The PDK used here is IHP SG13G2 with a modified .lib file: the timing, capacitance and power values were changed, while the .lef, .gds and wire RC files are unchanged. All results below are for the modified .lib, and differ from what the original PDK gives.

**src/rtl/fill_arbiter_pkg.sv**
```systemverilog
// Shared constants and types for the DRAM-cache fill write path.
package fill_arbiter_pkg;

   // Default geometry of the DRAM cache and its AXI port
   localparam int AXI_ADDR_WIDTH = 32;
   localparam int AXI_DATA_WIDTH = 32;
   localparam int AXI_ID_WIDTH   = 4;
   localparam int TAG_WIDTH_DEF  = 12;
   localparam int BLANK_WIDTH_DEF = 2;
   localparam int INDEX_WIDTH_DEF = 14;
   localparam int OFFSET_WIDTH_DEF = 6;
   localparam int TAG_SIZE_DEF   = 2 + TAG_WIDTH_DEF + BLANK_WIDTH_DEF;

   // AXI ID carried on every fill write
   localparam int unsigned FILL_AXI_ID = 1;

   // AXI write response encoding for success
   localparam logic [1:0] AXI_RESP_OKAY = 2'b00;

   typedef enum logic {S_IDLE, S_SEND} fill_state_e;

   // Port 0 is the tag comparator (dirty fills), port 1 the refill path (clean)
   typedef enum logic {PORT_FILL = 1'b0, PORT_REFILL = 1'b1} fill_port_e;

   // Stored tag word is {VALID, DIRTY, TAG, BLANK}; these give the flag bit positions
   function automatic int tag_valid_bit(input int tag_size);
      return tag_size - 1;
   endfunction

   function automatic int tag_dirty_bit(input int tag_size);
      return tag_size - 2;
   endfunction

endpackage

```
**src/rtl/fill_rr_arb.sv**
```systemverilog
// Two-way round-robin grant between the fill and refill ports.
module fill_rr_arb
   import fill_arbiter_pkg::*;
(
   input  logic       clk,
   input  logic       rst_n,
   input  logic [1:0] req,
   input  logic       advance,
   output logic [1:0] grant
);

   fill_port_e last_grant;

   // On contention hand the grant to the port that did not win last; a lone requester always wins
   always_comb begin
      grant = req;
      if (req[0] && req[1]) begin
         grant = (last_grant == PORT_FILL) ? 2'b10 : 2'b01;
      end
   end

   // Remember the winner of each accepted fill; reset favours port 0 first
   always_ff @(posedge clk or negedge rst_n) begin
      if (!rst_n) begin
         last_grant <= PORT_REFILL;
      end else if (advance && (grant != 2'b00)) begin
         last_grant <= grant[1] ? PORT_REFILL : PORT_FILL;
      end
   end

endmodule

```
**src/rtl/fill_arbiter.sv**
```systemverilog
// Write-side back end of the DRAM cache: arbitrates fill/refill, packs tag+data,
// issues single-beat AXI writes and tracks outstanding B responses.
module fill_arbiter
   import fill_arbiter_pkg::*;
#(
   parameter int ADDR_WIDTH      = AXI_ADDR_WIDTH,
   parameter int DATA_WIDTH      = AXI_DATA_WIDTH,
   parameter int ID_WIDTH        = AXI_ID_WIDTH,
   parameter int TAG_WIDTH       = TAG_WIDTH_DEF,
   parameter int BLANK_WIDTH     = BLANK_WIDTH_DEF,
   parameter int TAG_SIZE        = 2 + TAG_WIDTH + BLANK_WIDTH,
   parameter int INDEX_WIDTH     = INDEX_WIDTH_DEF,
   parameter int OFFSET_WIDTH    = OFFSET_WIDTH_DEF,
   parameter int MAX_OUTSTANDING = 4
) (
   input  logic                           clk,
   input  logic                           rst_n,
   input  logic                           fill_valid_i,
   output logic                           fill_ready_o,
   input  logic [ADDR_WIDTH+DATA_WIDTH-1:0] fill_data_i,
   input  logic                           refill_valid_i,
   output logic                           refill_ready_o,
   input  logic [ADDR_WIDTH+DATA_WIDTH-1:0] refill_data_i,
   output logic [ID_WIDTH-1:0]            awid_o,
   output logic [ADDR_WIDTH-1:0]          awaddr_o,
   output logic                           awvalid_o,
   input  logic                           awready_i,
   output logic [TAG_SIZE+DATA_WIDTH-1:0] wdata_o,
   output logic                           wlast_o,
   output logic                           wvalid_o,
   input  logic                           wready_i,
   input  logic [ID_WIDTH-1:0]            bid_i,
   input  logic [1:0]                     bresp_i,
   input  logic                           bvalid_i,
   output logic                           bready_o,
   output logic                           err_o
);

   localparam int SET_LSB   = INDEX_WIDTH + OFFSET_WIDTH;
   localparam int CNT_W     = $clog2(MAX_OUTSTANDING + 1);
   localparam int VALID_BIT = tag_valid_bit(TAG_SIZE);
   localparam int DIRTY_BIT = tag_dirty_bit(TAG_SIZE);
   localparam logic [CNT_W-1:0] MAX_CNT = CNT_W'(MAX_OUTSTANDING);

   fill_state_e state, state_nxt;

   logic [1:0]                     req, grant;
   logic                           can_accept, accept;
   logic                           aw_pend, w_pend, send_done, b_hs;
   logic                           bready_q, err_q;
   logic [CNT_W-1:0]               outstanding;
   logic [ADDR_WIDTH+DATA_WIDTH-1:0] sel;
   logic [ADDR_WIDTH-1:0]          sel_addr, set_addr, awaddr_q;
   logic [DATA_WIDTH-1:0]          sel_data;
   logic [TAG_SIZE-1:0]            tag_word;
   logic [TAG_SIZE+DATA_WIDTH-1:0] wdata_q;
   logic                           unused_ok;

   assign req = {refill_valid_i, fill_valid_i};

   fill_rr_arb u_arb (
      .clk     (clk),
      .rst_n   (rst_n),
      .req     (req),
      .advance (accept),
      .grant   (grant)
   );

   // Outputs of the FSM: readies are offered only when idle and a B slot is free
   always_comb begin
      can_accept     = (state == S_IDLE) && (outstanding < MAX_CNT);
      fill_ready_o   = can_accept & grant[0];
      refill_ready_o = can_accept & grant[1];
   end

   assign accept    = can_accept & (|req);
   assign send_done = (!aw_pend || awready_i) && (!w_pend || wready_i);
   assign b_hs      = bvalid_i & bready_q;

   // State register
   always_ff @(posedge clk or negedge rst_n) begin
      if (!rst_n) state <= S_IDLE;
      else        state <= state_nxt;
   end

   // Next state: leave S_SEND in the cycle the last outstanding channel handshakes
   always_comb begin
      state_nxt = state;
      case (state)
         S_IDLE: if (accept)    state_nxt = S_SEND;
         S_SEND: if (send_done) state_nxt = S_IDLE;
         default:               state_nxt = S_IDLE;
      endcase
   end

   // Select the granted payload and build the set address and tag word
   always_comb begin
      sel      = grant[1] ? refill_data_i : fill_data_i;
      sel_addr = sel[ADDR_WIDTH+DATA_WIDTH-1:DATA_WIDTH];
      sel_data = sel[DATA_WIDTH-1:0];
      set_addr = '0;
      set_addr[SET_LSB-1:OFFSET_WIDTH] = sel_addr[SET_LSB-1:OFFSET_WIDTH];
      tag_word = '0;
      tag_word[VALID_BIT] = 1'b1;
      tag_word[DIRTY_BIT] = ~grant[1];
      tag_word[BLANK_WIDTH +: TAG_WIDTH] = sel_addr[SET_LSB +: TAG_WIDTH];
   end

   // Latch the granted fill; held stable until both channels have handshaken
   always_ff @(posedge clk or negedge rst_n) begin
      if (!rst_n) begin
         awaddr_q <= '0;
         wdata_q  <= '0;
      end else if (accept) begin
         awaddr_q <= set_addr;
         wdata_q  <= {tag_word, sel_data};
      end
   end

   // AW and W valids rise together on accept and drop independently on their handshakes
   always_ff @(posedge clk or negedge rst_n) begin
      if (!rst_n) begin
         aw_pend <= 1'b0;
         w_pend  <= 1'b0;
      end else if (accept) begin
         aw_pend <= 1'b1;
         w_pend  <= 1'b1;
      end else begin
         if (aw_pend && awready_i) aw_pend <= 1'b0;
         if (w_pend && wready_i)   w_pend  <= 1'b0;
      end
   end

   // Count writes awaiting B; a stray B at zero does not wrap the counter
   always_ff @(posedge clk or negedge rst_n) begin
      if (!rst_n) begin
         outstanding <= '0;
      end else begin
         case ({accept, b_hs})
            2'b10:   outstanding <= outstanding + CNT_W'(1);
            2'b01:   if (outstanding != '0) outstanding <= outstanding - CNT_W'(1);
            default: outstanding <= outstanding;
         endcase
      end
   end

   // B is always accepted out of reset; error is sticky on bad response or stray B
   always_ff @(posedge clk or negedge rst_n) begin
      if (!rst_n) begin
         bready_q <= 1'b0;
         err_q    <= 1'b0;
      end else begin
         bready_q <= 1'b1;
         if (b_hs && ((bresp_i != AXI_RESP_OKAY) || (outstanding == '0))) err_q <= 1'b1;
      end
   end

   assign awid_o    = ID_WIDTH'(FILL_AXI_ID);
   assign awaddr_o  = awaddr_q;
   assign awvalid_o = aw_pend;
   assign wdata_o   = wdata_q;
   assign wvalid_o  = w_pend;
   assign wlast_o   = w_pend;
   assign bready_o  = bready_q;
   assign err_o     = err_q;

   // Response ID and in-line offset bits carry no information for this path
   assign unused_ok = ^{bid_i, sel_addr[OFFSET_WIDTH-1:0]};

endmodule

```
**config.mk**
```make
export PLATFORM = ihp-sg13g2
export DESIGN_NAME = fill_arbiter
export DESIGN_NICKNAME = d
export VERILOG_FILES = /design/src/rtl/fill_arbiter_pkg.sv /design/src/rtl/fill_rr_arb.sv /design/src/rtl/fill_arbiter.sv
export SDC_FILE = /design/constraint.sdc
export NUM_CORES = 1
export LEC_CHECK = 0
export ABC_AREA = 1
export ABC_CLOCK_PERIOD_IN_PS = 2000
export BUFFER_PORTS_ARGS = -buffer_cell sg13g2_buf_2
export CELL_PAD_IN_SITES_DETAIL_PLACEMENT = 1
export CELL_PAD_IN_SITES_GLOBAL_PLACEMENT = 1
export CORE_ASPECT_RATIO = 0.9
export CORE_MARGIN = 18
export CORE_UTILIZATION = 38
export CTS_CLUSTER_SIZE = 7
export DETAILED_ROUTE_END_ITERATION = 10
export LIB_FILES = /design/modified/sg13g2_stdcell_typ_1p20V_25C.lib
export PLACE_DENSITY_LB_ADDON = 0.1
export SLEW_MARGIN = 20
export SYNTH_ARGS = -nofsm -noshare
export SYNTH_HDL_FRONTEND = slang
export SYNTH_SLANG_ARGS = --single-unit
```
**constraint.sdc**
```tcl
create_clock -name clk -period 2 [get_ports clk]
set_input_delay 0.2 -clock clk [delete_from_list [all_inputs] [get_ports clk]]
set_output_delay 0.2 -clock clk [all_outputs]
set_load 0.05 [all_outputs]
```
**ihp-sg13g2_excerpts/config.mk**
```make
# Excerpt of ihp-sg13g2/config.mk
# A value set with ?= is a default, which the design's own settings replace.
export DONT_USE_CELLS += \
sg13g2_lgcp_1 \
sg13g2_sighold \
sg13g2_slgcp_1 \
sg13g2_dfrbp_2
export IO_PLACER_V ?= Metal2
export IO_PLACER_H ?= Metal3
export CORE_MARGIN ?= 17.5
export PLACE_DENSITY ?= 0.65
export MIN_ROUTING_LAYER    ?= Metal2
export MAX_ROUTING_LAYER    ?= Metal5
```
**ihp-sg13g2_excerpts/tech.lef**
```lef
# Excerpt of ihp-sg13g2/lef/sg13g2_tech.lef
LAYER Metal2
  TYPE ROUTING ;
  DIRECTION VERTICAL ;
  PITCH 0.48 ;
  WIDTH 0.20 ;
END Metal2
LAYER Metal3
  TYPE ROUTING ;
  DIRECTION HORIZONTAL ;
  PITCH 0.42 ;
  WIDTH 0.20 ;
END Metal3
LAYER Metal4
  TYPE ROUTING ;
  DIRECTION VERTICAL ;
  PITCH 0.48 ;
  WIDTH 0.20 ;
END Metal4
LAYER Metal5
  TYPE ROUTING ;
  DIRECTION HORIZONTAL ;
  PITCH 0.42 ;
  WIDTH 0.20 ;
END Metal5
# Excerpt of ihp-sg13g2/lef/sg13g2_stdcell.lef
SITE CoreSite
  CLASS CORE ;
  SIZE 0.48 BY 3.78 ;
END CoreSite
```
**ihp-sg13g2_excerpts/setRC.tcl**
```tcl
# Excerpt of ihp-sg13g2/setRC.tcl
# kohm/um and pF/um, for estimates until the routed wires are extracted.
set_layer_rc -layer Metal2 -resistance 2.53519E-03 -capacitance 1.69121E-04
set_layer_rc -layer Metal3 -resistance 1.54329E-03 -capacitance 1.82832E-04
set_layer_rc -layer Metal4 -resistance 6.31424E-04 -capacitance 1.66454E-04
set_layer_rc -layer Metal5 -resistance 6.84051E-04 -capacitance 8.57431E-05
set_wire_rc -signal -resistance 2.07259E-03 -capacitance 1.73072E-04
set_wire_rc -clock -resistance 2.48603E-03 -capacitance 1.44812E-04
```
**ihp-sg13g2_excerpts/modified/cells.lib**
```liberty
/* modified .lib (not the original values) */
/* Excerpt of the modified library that the flow read. Cells: for some kinds of gate, the type with
   the most instances after synthesis (run 1). It also covers part of the worst setup path after
   layout (run 1). Some of that path's arcs have their delay table, with only the index points near
   the path's slews and loads. Of an arc's conditions, only those that set its delay on the path are
   kept. The other tables are samples, cut to their first index points. Other cells, attributes and
   tables are omitted. */
/* /design/modified/sg13g2_stdcell_typ_1p20V_25C.lib (modified) */
library (sg13g2_stdcell_typ_1p20V_25C) {
  delay_model : table_lookup;
  capacitive_load_unit (1,pf);
  leakage_power_unit : "1pW";
  time_unit : "1ns";
  voltage_unit : "1V";
  nom_voltage : 1.2;
  power_lut_template (POWER_7x7ds1) {
    variable_1 : input_transition_time;
    variable_2 : total_output_net_capacitance;
  }
  lu_table_template (TIMING_DELAY_7x7ds1) {
    variable_1 : input_net_transition;
    variable_2 : total_output_net_capacitance;
  }
  power_lut_template (passive_POWER_7x1ds1) {
    variable_1 : input_transition_time;
  }
  cell (sg13g2_a21oi_1) {
    area : 9.072;
    cell_leakage_power : 125.925;
    pin (Y) {
      direction : "output";
      function : "!((A1*A2)+B1)";
      max_capacitance : 0.3;
      timing () {
        related_pin : "B1";
        timing_sense : negative_unate;
        timing_type : combinational;
        when : "(A1 * !A2)";
        cell_fall (TIMING_DELAY_7x7ds1) {
          index_1 ("0.0186, 0.0966, 0.174");
          index_2 ("0.001, 0.0234");
          values ( \
            "0.021148, 0.0706354", \
            "0.0418461, 0.114497", \
            "0.0528603, 0.147268" \
          );
        }
      }
      internal_power () {
        related_pin : "B1";
        rise_power (POWER_7x7ds1) {
          index_1 ("0.0186, 0.0966, 0.174");
          index_2 ("0.001, 0.0234");
          values ( \
            "0.00189611, 0.00227442", \
            "0.00184585, 0.00206401", \
            "0.00197606, 0.00199928" \
          );
        }
      }
    }
    pin (A1) {
      direction : "input";
      capacitance : 0.00406879;
    }
    pin (A2) {
      direction : "input";
      capacitance : 0.00411681;
    }
    pin (B1) {
      direction : "input";
      capacitance : 0.00388569;
    }
  }
  cell (sg13g2_buf_1) {
    area : 7.2576;
    cell_leakage_power : 75.0156;
    pin (X) {
      direction : "output";
      function : "A";
      max_capacitance : 0.3;
      timing () {
        related_pin : "A";
        timing_sense : positive_unate;
        timing_type : combinational;
        cell_fall (TIMING_DELAY_7x7ds1) {
          index_1 ("0.0186, 0.0966, 0.174");
          index_2 ("0.0234, 0.039, 0.0648");
          values ( \
            "0.0852339, 0.112791, 0.158133", \
            "0.112287, 0.139897, 0.185275", \
            "0.129137, 0.156832, 0.202331" \
          );
        }
      }
    }
    pin (A) {
      direction : "input";
      capacitance : 0.0026708;
    }
  }
  cell (sg13g2_dfrbpq_1) {
    area : 48.9888;
    cell_leakage_power : 336.941;
    pin (Q) {
      direction : "output";
      function : "IQ";
      max_capacitance : 0.3;
      timing () {
        related_pin : "CLK";
        timing_sense : non_unate;
        timing_type : rising_edge;
        cell_fall (TIMING_DELAY_7x7ds1) {
          index_1 ("0.0186, 0.0966, 0.174");
          index_2 ("0.001, 0.0234");
          values ( \
            "0.132685, 0.179841", \
            "0.165029, 0.212294", \
            "0.186772, 0.234012" \
          );
        }
      }
    }
    pin (CLK) {
      direction : "input";
      capacitance : 0.00288047;
      internal_power () {
        rise_power (passive_POWER_7x1ds1) {
          index_1 ("0.0186, 0.0966, 0.174");
          values ( \
            "0.00740136, 0.00714254, 0.00716022" \
          );
        }
      }
    }
    pin (D) {
      direction : "input";
      capacitance : 0.0014764;
    }
    pin (RESET_B) {
      direction : "input";
      capacitance : 0.00529013;
    }
    ff (IQ,IQN) {
      clear : "RESET_B'";
      clocked_on : "CLK";
      next_state : "D";
    }
  }
  cell (sg13g2_inv_1) {
    area : 5.4432;
    cell_leakage_power : 44.1022;
    pin (Y) {
      direction : "output";
      function : "!(A)";
      max_capacitance : 0.3;
    }
    pin (A) {
      direction : "input";
      capacitance : 0.0029248;
    }
  }
  cell (sg13g2_inv_2) {
    area : 7.2576;
    pin (Y) {
      direction : "output";
      function : "!(A)";
      max_capacitance : 0.6;
      timing () {
        related_pin : "A";
        timing_sense : negative_unate;
        timing_type : combinational;
        cell_fall (TIMING_DELAY_7x7ds1) {
          index_1 ("0.0186, 0.0966, 0.174, 0.3294, 0.6408");
          index_2 ("0.001, 0.0468, 0.078");
          values ( \
            "0.0162646, 0.0673669, 0.0997866", \
            "0.032165, 0.110214, 0.145738", \
            "0.0403845, 0.142119, 0.183875", \
            "0.0506968, 0.189763, 0.243472", \
            "0.0646686, 0.260173, 0.333122" \
          );
        }
      }
    }
    pin (A) {
      direction : "input";
      capacitance : 0.00578838;
    }
  }
  cell (sg13g2_nand2_1) {
    area : 7.2576;
    cell_leakage_power : 66.6214;
    pin (Y) {
      direction : "output";
      function : "!(A*B)";
      max_capacitance : 0.3;
      timing () {
        related_pin : "A";
        timing_sense : negative_unate;
        timing_type : combinational;
        cell_rise (TIMING_DELAY_7x7ds1) {
          index_1 ("0.0186, 0.0966");
          index_2 ("0.001, 0.0234, 0.039");
          values ( \
            "0.0304421, 0.116393, 0.174329", \
            "0.0585655, 0.173547, 0.23355" \
          );
        }
      }
    }
    pin (A) {
      direction : "input";
      capacitance : 0.00389601;
    }
    pin (B) {
      direction : "input";
      capacitance : 0.00402046;
    }
  }
  cell (sg13g2_nor2b_1) {
    area : 9.072;
    cell_leakage_power : 112.022;
    pin (Y) {
      direction : "output";
      function : "!(A+!B_N)";
      max_capacitance : 0.3;
      internal_power () {
        related_pin : "B_N";
        rise_power (POWER_7x7ds1) {
          index_1 ("0.0186, 0.0966");
          index_2 ("0.001, 0.0234");
          values ( \
            "0.00253219, 0.00262926", \
            "0.00247437, 0.00259861" \
          );
        }
      }
    }
    pin (A) {
      direction : "input";
      capacitance : 0.00306965;
    }
    pin (B_N) {
      direction : "input";
      capacitance : 0.00237923;
    }
  }
  cell (sg13g2_nor3_2) {
    area : 16.3296;
    pin (Y) {
      direction : "output";
      function : "!(A+B+C)";
      max_capacitance : 0.6;
      timing () {
        related_pin : "A";
        timing_sense : negative_unate;
        timing_type : combinational;
        cell_rise (TIMING_DELAY_7x7ds1) {
          index_1 ("0.0186, 0.0966, 0.174, 0.3294");
          index_2 ("0.001, 0.0468");
          values ( \
            "0.0663294, 0.260787", \
            "0.0901459, 0.286777", \
            "0.104286, 0.307428", \
            "0.122106, 0.344663" \
          );
        }
      }
    }
    pin (A) {
      direction : "input";
      capacitance : 0.00604767;
    }
    pin (B) {
      direction : "input";
      capacitance : 0.00603939;
    }
    pin (C) {
      direction : "input";
      capacitance : 0.00585044;
    }
  }
  cell (sg13g2_tiehi) {
    area : 7.2576;
    cell_leakage_power : 47.0335;
    pin (L_HI) {
      direction : "output";
      function : "1";
    }
  }
  cell (sg13g2_xnor2_1) {
    area : 14.5152;
    cell_leakage_power : 202.558;
    pin (Y) {
      direction : "output";
      function : "!(A^B)";
      max_capacitance : 0.3;
      timing () {
        related_pin : "A";
        timing_sense : non_unate;
        timing_type : combinational;
        cell_rise (TIMING_DELAY_7x7ds1) {
          index_1 ("0.0186, 0.0966, 0.174");
          index_2 ("0.001, 0.0234");
          values ( \
            "0.0462367, 0.158453", \
            "0.0696471, 0.185796", \
            "0.0841901, 0.209412" \
          );
        }
      }
    }
    pin (A) {
      direction : "input";
      capacitance : 0.0081516;
    }
    pin (B) {
      direction : "input";
      capacitance : 0.00737805;
    }
  }
}
```
The following results are with the modified .lib, not the original.
; ---- After elaboration in Yosys (flattened, before gate mapping)
; Index checks and enable logic that the tools add are counted.
[word_totals]
register_bits = 69
elab_cells = 55
input_bits = 141
[op_classes]
n_eq_ne = 3
muxes = 13
n_reduce_logical = 21
bitwise = 6
magnitude_cmp = 1
addsub = 2
[ops]
columns = cell, n
row1 = 64-bit 2-to-1 mux, 1
row2 = 2-bit nonzero test, 5
row3 = 1-bit logical AND, 7
row4 = 1-bit 2-to-1 mux, 7
row5 = 3-bit one-hot mux with 2 select lines, 1
row6 = 1-bit AND, 4
row7 = 2-bit 2-to-1 mux, 2
row8 = 3-bit by 1-bit adder with 3-bit output (second input constant), 1
row9 = 3-bit logical NOT, 1
row10 = 1-bit logical OR, 3
row11 = 3-bit < comparator (second input constant), 1
row12 = 3-bit 2-to-1 mux, 1
row13 = 3-bit nonzero test, 1
row14 = 3-bit by 1-bit subtractor with 3-bit output (second input constant), 1
row15 = 2-bit by 1-bit == test with 1-bit output (second input constant), 1
row16 = 2-bit == test (second input constant), 1
row17 = 1-bit logical NOT, 2
row18 = 2-bit != test (second input constant), 1
row19 = 1-bit inverter, 2
row20 = 1-bit one-hot mux with 2 select lines, 1
row21 = 2-bit AND reduction, 1
row22 = 2-bit OR reduction, 1

; ---- Logic depth before layout (Yosys ltp)
; Gate-level depths: netlist (run 1).
[depth]
depth_word = 6
depth_mapped = 9
depth_no_buf = 9

; ---- Modules after synthesis
; A second synthesis (run 1) with hierarchy kept.
[hier_totals]
cells_unflattened = 413
area_unflattened_um2 = 6315.9
[by_module_without_submodules]
columns = module, instances, seq_area_each_um2, cells_each, area_each_um2
row1 = fill_arbiter, 1, 3331.2, 402, 6181.6
row2 = fill_rr_arb, 1, 49.0, 11, 134.3

; ---- Worst setup path after synthesis (run 1)
; Ideal clock, no wire load.
[synth_path]
path_kind = in2out
start = in fill_valid_i
end = out refill_ready_o
cell_stages = 7
slack_ns = 0.935
arrival_ns = 0.865
cell_sequence = nor2b_1 -> nor2b_1 -> buf_2 -> inv_2 -> buf_4 -> buf_4 -> nor2_1
[synth_between]
elab_chain_len = 3
[synth_lines]
columns = element, line_no
row1 = "start, declared", fill_arbiter.sv:18  ; input logic fill_valid_i,
row2 = 1-bit logical AND, fill_rr_arb.sv:17  ; if (req[0] && req[1]) begin
row3 = 2-bit 2-to-1 mux, fill_rr_arb.sv:17
row4 = 1-bit AND, fill_arbiter.sv:73  ; refill_ready_o = can_accept & grant[1];
row5 = "end, declared", fill_arbiter.sv:22  ; output logic refill_ready_o,
; No other way between the ends.

; ---- Worst setup path in the final report (run 1)
[layout_path]
start = reg outstanding[2]
end = reg wdata_q[29] (netlist: wdata_o[29])
[layout_between]
elab_chain_len = 3
[layout_lines]
columns = element, line_no
row1 = "start, declared", fill_arbiter.sv:51  ; logic [CNT_W-1:0] outstanding;
row2 = "start signal, assigned", fill_arbiter.sv:140  ; 2'b10: outstanding <= outstanding + CNT_W'(1);
row3 = "start signal, assigned", fill_arbiter.sv:141  ; 2'b01: if (outstanding != '0) outstanding <= outstanding - CNT_W'(1);
row4 = "start signal, assigned", fill_arbiter.sv:142  ; default: outstanding <= outstanding;
row5 = 3-bit < comparator, fill_arbiter.sv:71  ; can_accept = (state == S_IDLE) && (outstanding < MAX_CNT);
row6 = 1-bit logical AND, fill_arbiter.sv:71
row7 = 1-bit AND, fill_arbiter.sv:76  ; assign accept = can_accept & (|req);
row8 = "end signal, assigned", fill_arbiter.sv:116  ; wdata_q <= {tag_word, sel_data};
row9 = "end, declared", fill_arbiter.sv:56  ; logic [TAG_SIZE+DATA_WIDTH-1:0] wdata_q;
; No other way between the ends.
; A chain may end at the register's enable or synchronous reset.

; ---- Use of the excerpt's cells after synthesis (run 1)
[synth_cell_usage]
columns = lib_cell, n, total_area_um2
row1 = nor2b_1, 118, 1070.5
row2 = inv_1, 71, 386.5
row3 = dfrbpq_1, 69, 3380.2
row4 = a21oi_1, 64, 580.6
row5 = nor3_2, 50, 816.5
row6 = buf_1, 33, 239.5
row7 = inv_2, 3, 21.8
row8 = nand2_1, 3, 21.8
row9 = xnor2_1, 2, 29.0
row10 = tiehi, 1, 7.3
row11 = other types (9), 51, 575.1
row12 = total, 465, 7128.7

; ---- Cell delays on the worst setup path of the routed design (run 1)
; Loads are pin plus wire capacitance. Wire resistance can move a delay away from a plain table lookup.
[layout_launch]
path_kind = reg2reg
launch_clk_at_ns = 0.2355
[layout_path_arcs]
columns = lib_cell, arc, edge_in_out, input_wire_delay_ns, input_transition_ns, load_cap_pF, cell_delay_ns
row1 = dfrbpq_1, CLK -> Q, rise -> fall, 0.0000, 0.0204, 0.0222, 0.1778
row2 = nor2_2, A -> Y, fall -> rise, 0.0004, 0.0652, 0.0077, 0.0708
row3 = inv_2, A -> Y, rise -> fall, 0.0001, 0.0492, 0.0118, 0.0370
row4 = nor2_2, B -> Y, fall -> rise, 0.0002, 0.0267, 0.0446, 0.1562
row5 = inv_2, A -> Y, rise -> fall, 0.0004, 0.1858, 0.0341, 0.1162
row6 = buf_1, A -> X, fall -> fall, 0.0006, 0.0921, 0.0539, 0.1642
row7 = buf_1, A -> X, fall -> fall, 0.0004, 0.1351, 0.0445, 0.1572
row8 = buf_1, A -> X, fall -> fall, 0.0012, 0.1130, 0.0511, 0.1643
row9 = nor3_2, A -> Y, fall -> rise, 0.0004, 0.1285, 0.0081, 0.1267
row10 = a21oi_1, B1 -> Y, rise -> fall, 0.0001, 0.0857, 0.0039, 0.0478
[layout_capture]
arrival_ns = 1.4576
required_time_ns = 2.1323
slack_ns = 0.6747

The following results are with the modified .lib, not the original.
==> results of run 1 <==
## cells in the mapped netlist (all sizes together)
master	n	share of area [%]
nor3	63	13
xnor2	2	0.41
a22oi	1	0.15
nand2	3	0.31
inv	74	5.7
tielo	1	0.10
tiehi	1	0.10
dfrbpq	69	47
a21oi	64	8.1
buf	51	7.4
nor2	17	1.9
nor2b	119	15
## final timing paths
| kind | startpoint | to | cells after the start |
|---|---|---|---|
| setup / recovery | outstanding[2] | wdata_o[29] | 9 |
| max in group asynchronous | rst_n | wdata_o[41] | 4 |
| hold / removal | rst_n | wdata_o[6] | 1 |
| min in group clk | wready_i | wlast_o | 4 |
| setup reg to reg | outstanding[2] | wdata_o[29] | 9 |
| hold reg to reg | awaddr_o[19] | awaddr_o[19] | 2 |
## registers in the layout (all words and copies together) (netlist names)
signal and flops:
wdata_o 46, awaddr_o 14, outstanding 3, awvalid_o 1, bready_o 1, err_o 1, state 1, u_arb.last_grant 1
wlast_o 1
## area by class of cell
cell class | instances | area (µm²) | share of cell area (%)
Sequential cell | 69 | 3380 | 34.8
Multi-Input combinational cell | 269 | 2800 | 28.8
Timing Repair Buffer | 239 | 2090 | 21.5
Clock buffer | 28 | 849 | 8.75
Inverter | 74 | 408 | 4.21
Tie cell | 25 | 181 | 1.87
## stage by stage
step / util (%) / hold slack [ns] / setup WS [ns] / power [mW] / cell area, µm²
2_1_floorplan: - / 0.248 / 0.935 / 4.00 / 7300
3_3_place_gp: 47.9 / 0.247 / 0.619 / 4.63 / 8860
3_5_place_dp: 47.9 / 0.250 / 0.579 / 4.70 / 8860
4_1_cts: 52.4 / 0.164 / 0.642 / 6.00 / 9710
5_1_grt: 52.4 / 0.162 / 0.511 / 6.29 / 9710
6_report: 52.4 / 0.171 / 0.675 / 5.93 / 9710
## cells by family (layout without fill, tap and decap cells)
| logic type | Yosys count | after routing | synth area share, % |
|---|---|---|---|
| other | 2 | 25 | 0.204 |
| AO/OA/AOI/OAI | 65 | 65 | 8.30 |
| XOR/XNOR | 2 | 2 | 0.407 |
| AND/OR/NAND/NOR | 202 | 202 | 30.5 |
| buffers and inverters | 125 | 341 | 13.1 |
| flip-flops | 69 | 69 | 47.4 |
## where the power goes
group	internal [mW]	switching, mW
Clock	0.726	0.540
Combinational	0.540	2.05
Sequential	1.84	0.223
Total	3.11	2.82
## routing by layer
metal	up-vias	routed length (µm)	global-route usage, %
Metal1	1918	-	-
Metal2	1525	11000	22.8
Metal3	23	7530	12.0
Metal4	0	115	0
Metal5	-	0	0
==> flow_summary_export.csv, run 1 <==
group,metric,value,unit
outcome,outcome,"finished with violations",
outcome,violations,"fanout limit",
die,row_count,34,
clock_network,numClockSinks,69,
sta,drv_fanout,1,
cells_and_area,drive_gt1_share,39.9,%
critical_path,reg2reg_setup_slack,0.67,ns
clock_network,path_clk_slew,0.02,ns
critical_path,criticalPathCategory,"register to register",
sta,rsz0062_at_grt,"no",
sta,tightest_slew,0.334,ns
critical_path,slowest_stage,"dfrbpq_1",
cells_and_area,diodes,0,
power,ir_drop,29.2,mV
sta,fin_crit,1.33,ns
clock_network,hold_buffers,0,
detailed_routing,drc,0,
die,die_h,166,µm
logic_synthesis,syn-cell-area,7130,µm²
cells_and_area,final_cell_mix,"206 x buf_2, 118 x nor2b_1, 71 x inv_1",
flow_run,max_cap_viol_count,0,
detailed_routing,vias,3466,
die,fp.coreArea,18500,µm²
detailed_routing,firstDrtPassIters,4,
power,total_leakage_power,434,nW
detailed_routing,wl_per_cell,26.4,µm
grt,grt_use_total,8.38,%
grt,grt_max_degree,17,
place,gp_congestion,0.554,
sta,min_period_over_period,66.3,%
grt,grt_pass1_vias,3932,
detailed_routing,ant_nets,0,
cells_and_area,fin_nets,836,
clock_network,clock_latency,0.24,ns
die,start_util,38.5,%
grt,antenna_found_initial,0,
detailed_routing,wl,18.6,mm
sta,max-slew-margin-rel,86.7,%
die,io_pins,232,
clock_network,htree_levels,4,
logic_synthesis,ys.warnings.count,1,
critical_path,cp_max_fo,8,
clock_network,clock_path_buffers,2,
clock_network,cts_setup_buffers,0,
logic_synthesis,netlist-cell-type-count,19,
die,n_tap_cell,0,
critical_path,required,2.13,ns
sta,fmax,0.755,GHz
grt,grt-ovfl-total,0,
logic_synthesis,synth_cells,465,
clock_network,cts_made_buffers,17,
critical_path,crit_chain,"nor2_2 > inv_2 > nor2_2 > inv_2 > buf_1 > buf_1 > buf_1 > nor3_2 > a21oi_1",
clock_network,cts_resized,0,
hold_path,hold_path.class,"input pin to asynchronous set/reset pin",
logic_synthesis,ys_seq_area_share,47.4,%
cells_and_area,syn2layout_area_growth,36.1,%
sta,setup-tns-final,0,ns
cells_and_area,final_common_cell,"buf_2",
place,dp_hpwl,15.6,mm
place,numPortBuffers,191,
die,die-area,29900,µm²
critical_path,path_delay_family,"buffers and inverters",
critical_path,cpMostUsedCell,"buf_1",
clock_network,clock_tree.root_cell,"buf_8",
logic_synthesis,syn_area_per_cell,15.3,µm²
detailed_routing,drt_iter0_drc,150,
power,powerDensity,611,nW/µm²
sta,finalClockSkew,0.00568,ns
sta,setup_viol,0,
grt,grt_pass1_wl,28.5,mm
sta,hold_violations,0,
place,place_inst,676,
cells_and_area,num-fill-cells,1310,
die,fp.dieW,180,µm
critical_path,cp.arrival,1.46,ns
critical_path,endpoint_kind,"register",
critical_path,worst-path-buf-inv,5,
cells_and_area,final_cells,704,
sta,drv_slew,0,
detailed_routing,routed_via_density,4.92,
critical_path,max_stage_delay,0.18,ns
critical_path,crit_path_start_kind,"register",
clock_network,cts_tree,"done",
logic_synthesis,synth-seq-cells,69,
(Power assumes the default switching activity.)
==> run 2: changes to the inputs <==
ABC_CLOCK_PERIOD_IN_PS = 1340   (was 2000)
CORE_UTILIZATION = 35   (was 38)
clock period = 1.34 ns   (was 2 ns; I/O delays follow)
The following results are with the modified .lib, not the original.
==> run 2 against run 1 <==
Compared with the run above:
- the run still ends with fanout limit unresolved
- sequential power grew 49%
- final cell count grew 2.4%
- clock power grew 48%
- flip-flop and latch count is the same
- register-to-register slack lost 0.31 ns
- combinational power grew 52%
- via count grew 3.9%
- largest power group unchanged
- highest routed layer unchanged
==> flow_summary_export.csv, run 2 (synthesis results as in run 1) <==
group,metric,value,unit
outcome,outcome,"finished with violations",
outcome,violations,"fanout limit",
grt,grt_use_metal3,11.8,%
grt,grt_max_degree,17,
die,start_util,36.0,%
critical_path,slowest_stage,"dfrbpq_1",
flow_run,max_cap_viol_count,0,
cells_and_area,drive_gt1_share,40.1,%
cells_and_area,final_cell_mix,"212 x buf_2, 118 x nor2b_1, 71 x inv_1",
power,intPower,4.68,mW
detailed_routing,ant_nets,0,
sta,setup-tns-final,0,ns
hold_path,hold_path.class,"input pin to asynchronous set/reset pin",
die,die-area,32000,µm²
grt,grt_use_total,7.96,%
detailed_routing,drc,0,
critical_path,required,1.21,ns
critical_path,path_delay_family,"buffers and inverters",
detailed_routing,wl_per_cell,26.0,µm
cells_and_area,fin_nets,853,
cells_and_area,multi_input_area,2800,µm²
critical_path,endpoint_kind,"output port",
sta,fmax,0.945,GHz
die,fp.dieW,186,µm
power,clkPwrFrac,21.2,%
cells_and_area,register_area,3380,µm²
clock_network,path_clk_slew,0.02,ns
clock_network,hold_buffers,0,
power,total_power,8.90,mW
power,total_leakage_power,490,nW
grt,grt_pass1_vias,4165,
place,gp_congestion,0.570,
detailed_routing,firstDrtPassIters,4,
power,powerDensity,902,nW/µm²
power,ir_drop,6.67,mV
clock_network,cts_tree,"done",
sta,rsz0062_at_grt,"no",
clock_network,numClockSinks,69,
detailed_routing,wl_metal2,11.0,mm
detailed_routing,routed_via_density,4.99,
sta,setup_viol,0,
power,p_sw_share,47.4,%
clock_network,clock_latency,0.24,ns
place,numPortBuffers,191,
critical_path,criticalPathCategory,"register to output port",
clock_network,cts_setup_buffers,0,
cells_and_area,final_common_cell,"buf_2",
critical_path,worst-path-buf-inv,3,
power,power.share.sequential,34.7,%
clock_network,clock_path_buffers,2,
grt,grt_pass1_wl,28.7,mm
die,die_h,171,µm
die,n_tap_cell,0,
cells_and_area,largest_reg_flops,46,
power,p_comb_share,44.1,%
detailed_routing,routed-wl-metal4,42,µm
sta,tightest_slew,0.195,ns
die,fp.coreArea,19800,µm²
critical_path,max_stage_delay,0.16,ns
die,io_pins,232,
grt,antenna_found_initial,0,
clock_network,cts_made_buffers,17,
detailed_routing,wl_metal3,7.73,mm
sta,drv_slew,0,
sta,fin_crit,1.06,ns
critical_path,cp.arrival,0.92,ns
cells_and_area,num-fill-cells,1421,
cells_and_area,syn2layout_area_growth,38.4,%
sta,min_period_over_period,79.0,%
critical_path,cpMostUsedCell,"nor2b_1",
grt,grt_busiest_layer,"Metal2",
clock_network,htree_levels,4,
sta,hold_violations,0,
power,p_sw,4.22,mW
critical_path,cp_max_fo,8,
clock_network,clock_tree.root_cell,"buf_8",
sta,max-slew-margin-rel,92.2,%
die,row_count,35,
detailed_routing,drt_iter0_drc,112,
cells_and_area,final_area,9860,µm²
grt,grt-ovfl-total,0,
place,dp_hpwl,15.7,mm
clock_network,cts_resized,0,
place,dpl_cell_area,9010,µm²
critical_path,crit_path_start_kind,"register",
sta,finalClockSkew,0.00719,ns
grt,grt_use_metal2,21.0,%
detailed_routing,vias,3601,
grt,use_metal4,0,%
sta,drv_fanout,1,
detailed_routing,wl,18.7,mm
critical_path,crit_chain,"nor2b_1 > nor2b_1 > inv_2 > buf_1 > nor2_1 > buf_2",
cells_and_area,diodes,0,
run 2: changes by cell type in the layout (fill, tap and decap cells not counted), sizes merged:
cell,before,now
buf,267,284
run 2: final timing paths:
path	slack, ns	from	to	cells after the start
worst min register to register	0.25	awaddr_o[8]	awaddr_o[8]	2
worst max register to register	0.36	u_arb.last_grant	wdata_o[35]	8
worst max-delay path	0.28	u_arb.last_grant	refill_ready_o	6
worst min-delay path	0.1	rst_n	wdata_o[47]	1
min in group clk	0.11	wready_i	wlast_o	4
max in group asynchronous	0.83	rst_n	wdata_o[14]	3
run 2: power groups by stage:
stage,registers [mW],clock network (mW),logic (mW)
floorplan,4.47,0,1.49
global placement,3.07,0,3.92
detailed placement,3.10,0,3.98
CTS,3.10,1.93,4.00
global route,3.18,2.02,4.30
finish,3.09,1.88,3.93
run 2: layer usage:
metal	vias to the layer above	part of all wire [%]
Metal1	1954	-
Metal4	0	0.22
Metal5	-	0
Metal3	8	41
Metal2	1639	58
run 2: per-stage QoR:
step	cells	hold slack, ns	util [%]	setup WS [ns]
finish	721	0.0956	49.8	0.282
floorplan	488	0.217	-	0.389
detailed placement	693	0.250	45.5	0.317
global route	721	0.0837	49.8	0.168
CTS	721	0.0938	49.8	0.253
global placement	693	0.248	45.5	0.322
run 2: cell type report:
type / instances / share of cell area, %
Clock buffer: 28 / 8.61
Tie cell: 25 / 1.84
Multi-Input combinational cell: 269 / 28.4
Inverter: 74 / 4.14
Sequential cell: 69 / 34.3
Timing Repair Buffer: 256 / 22.8
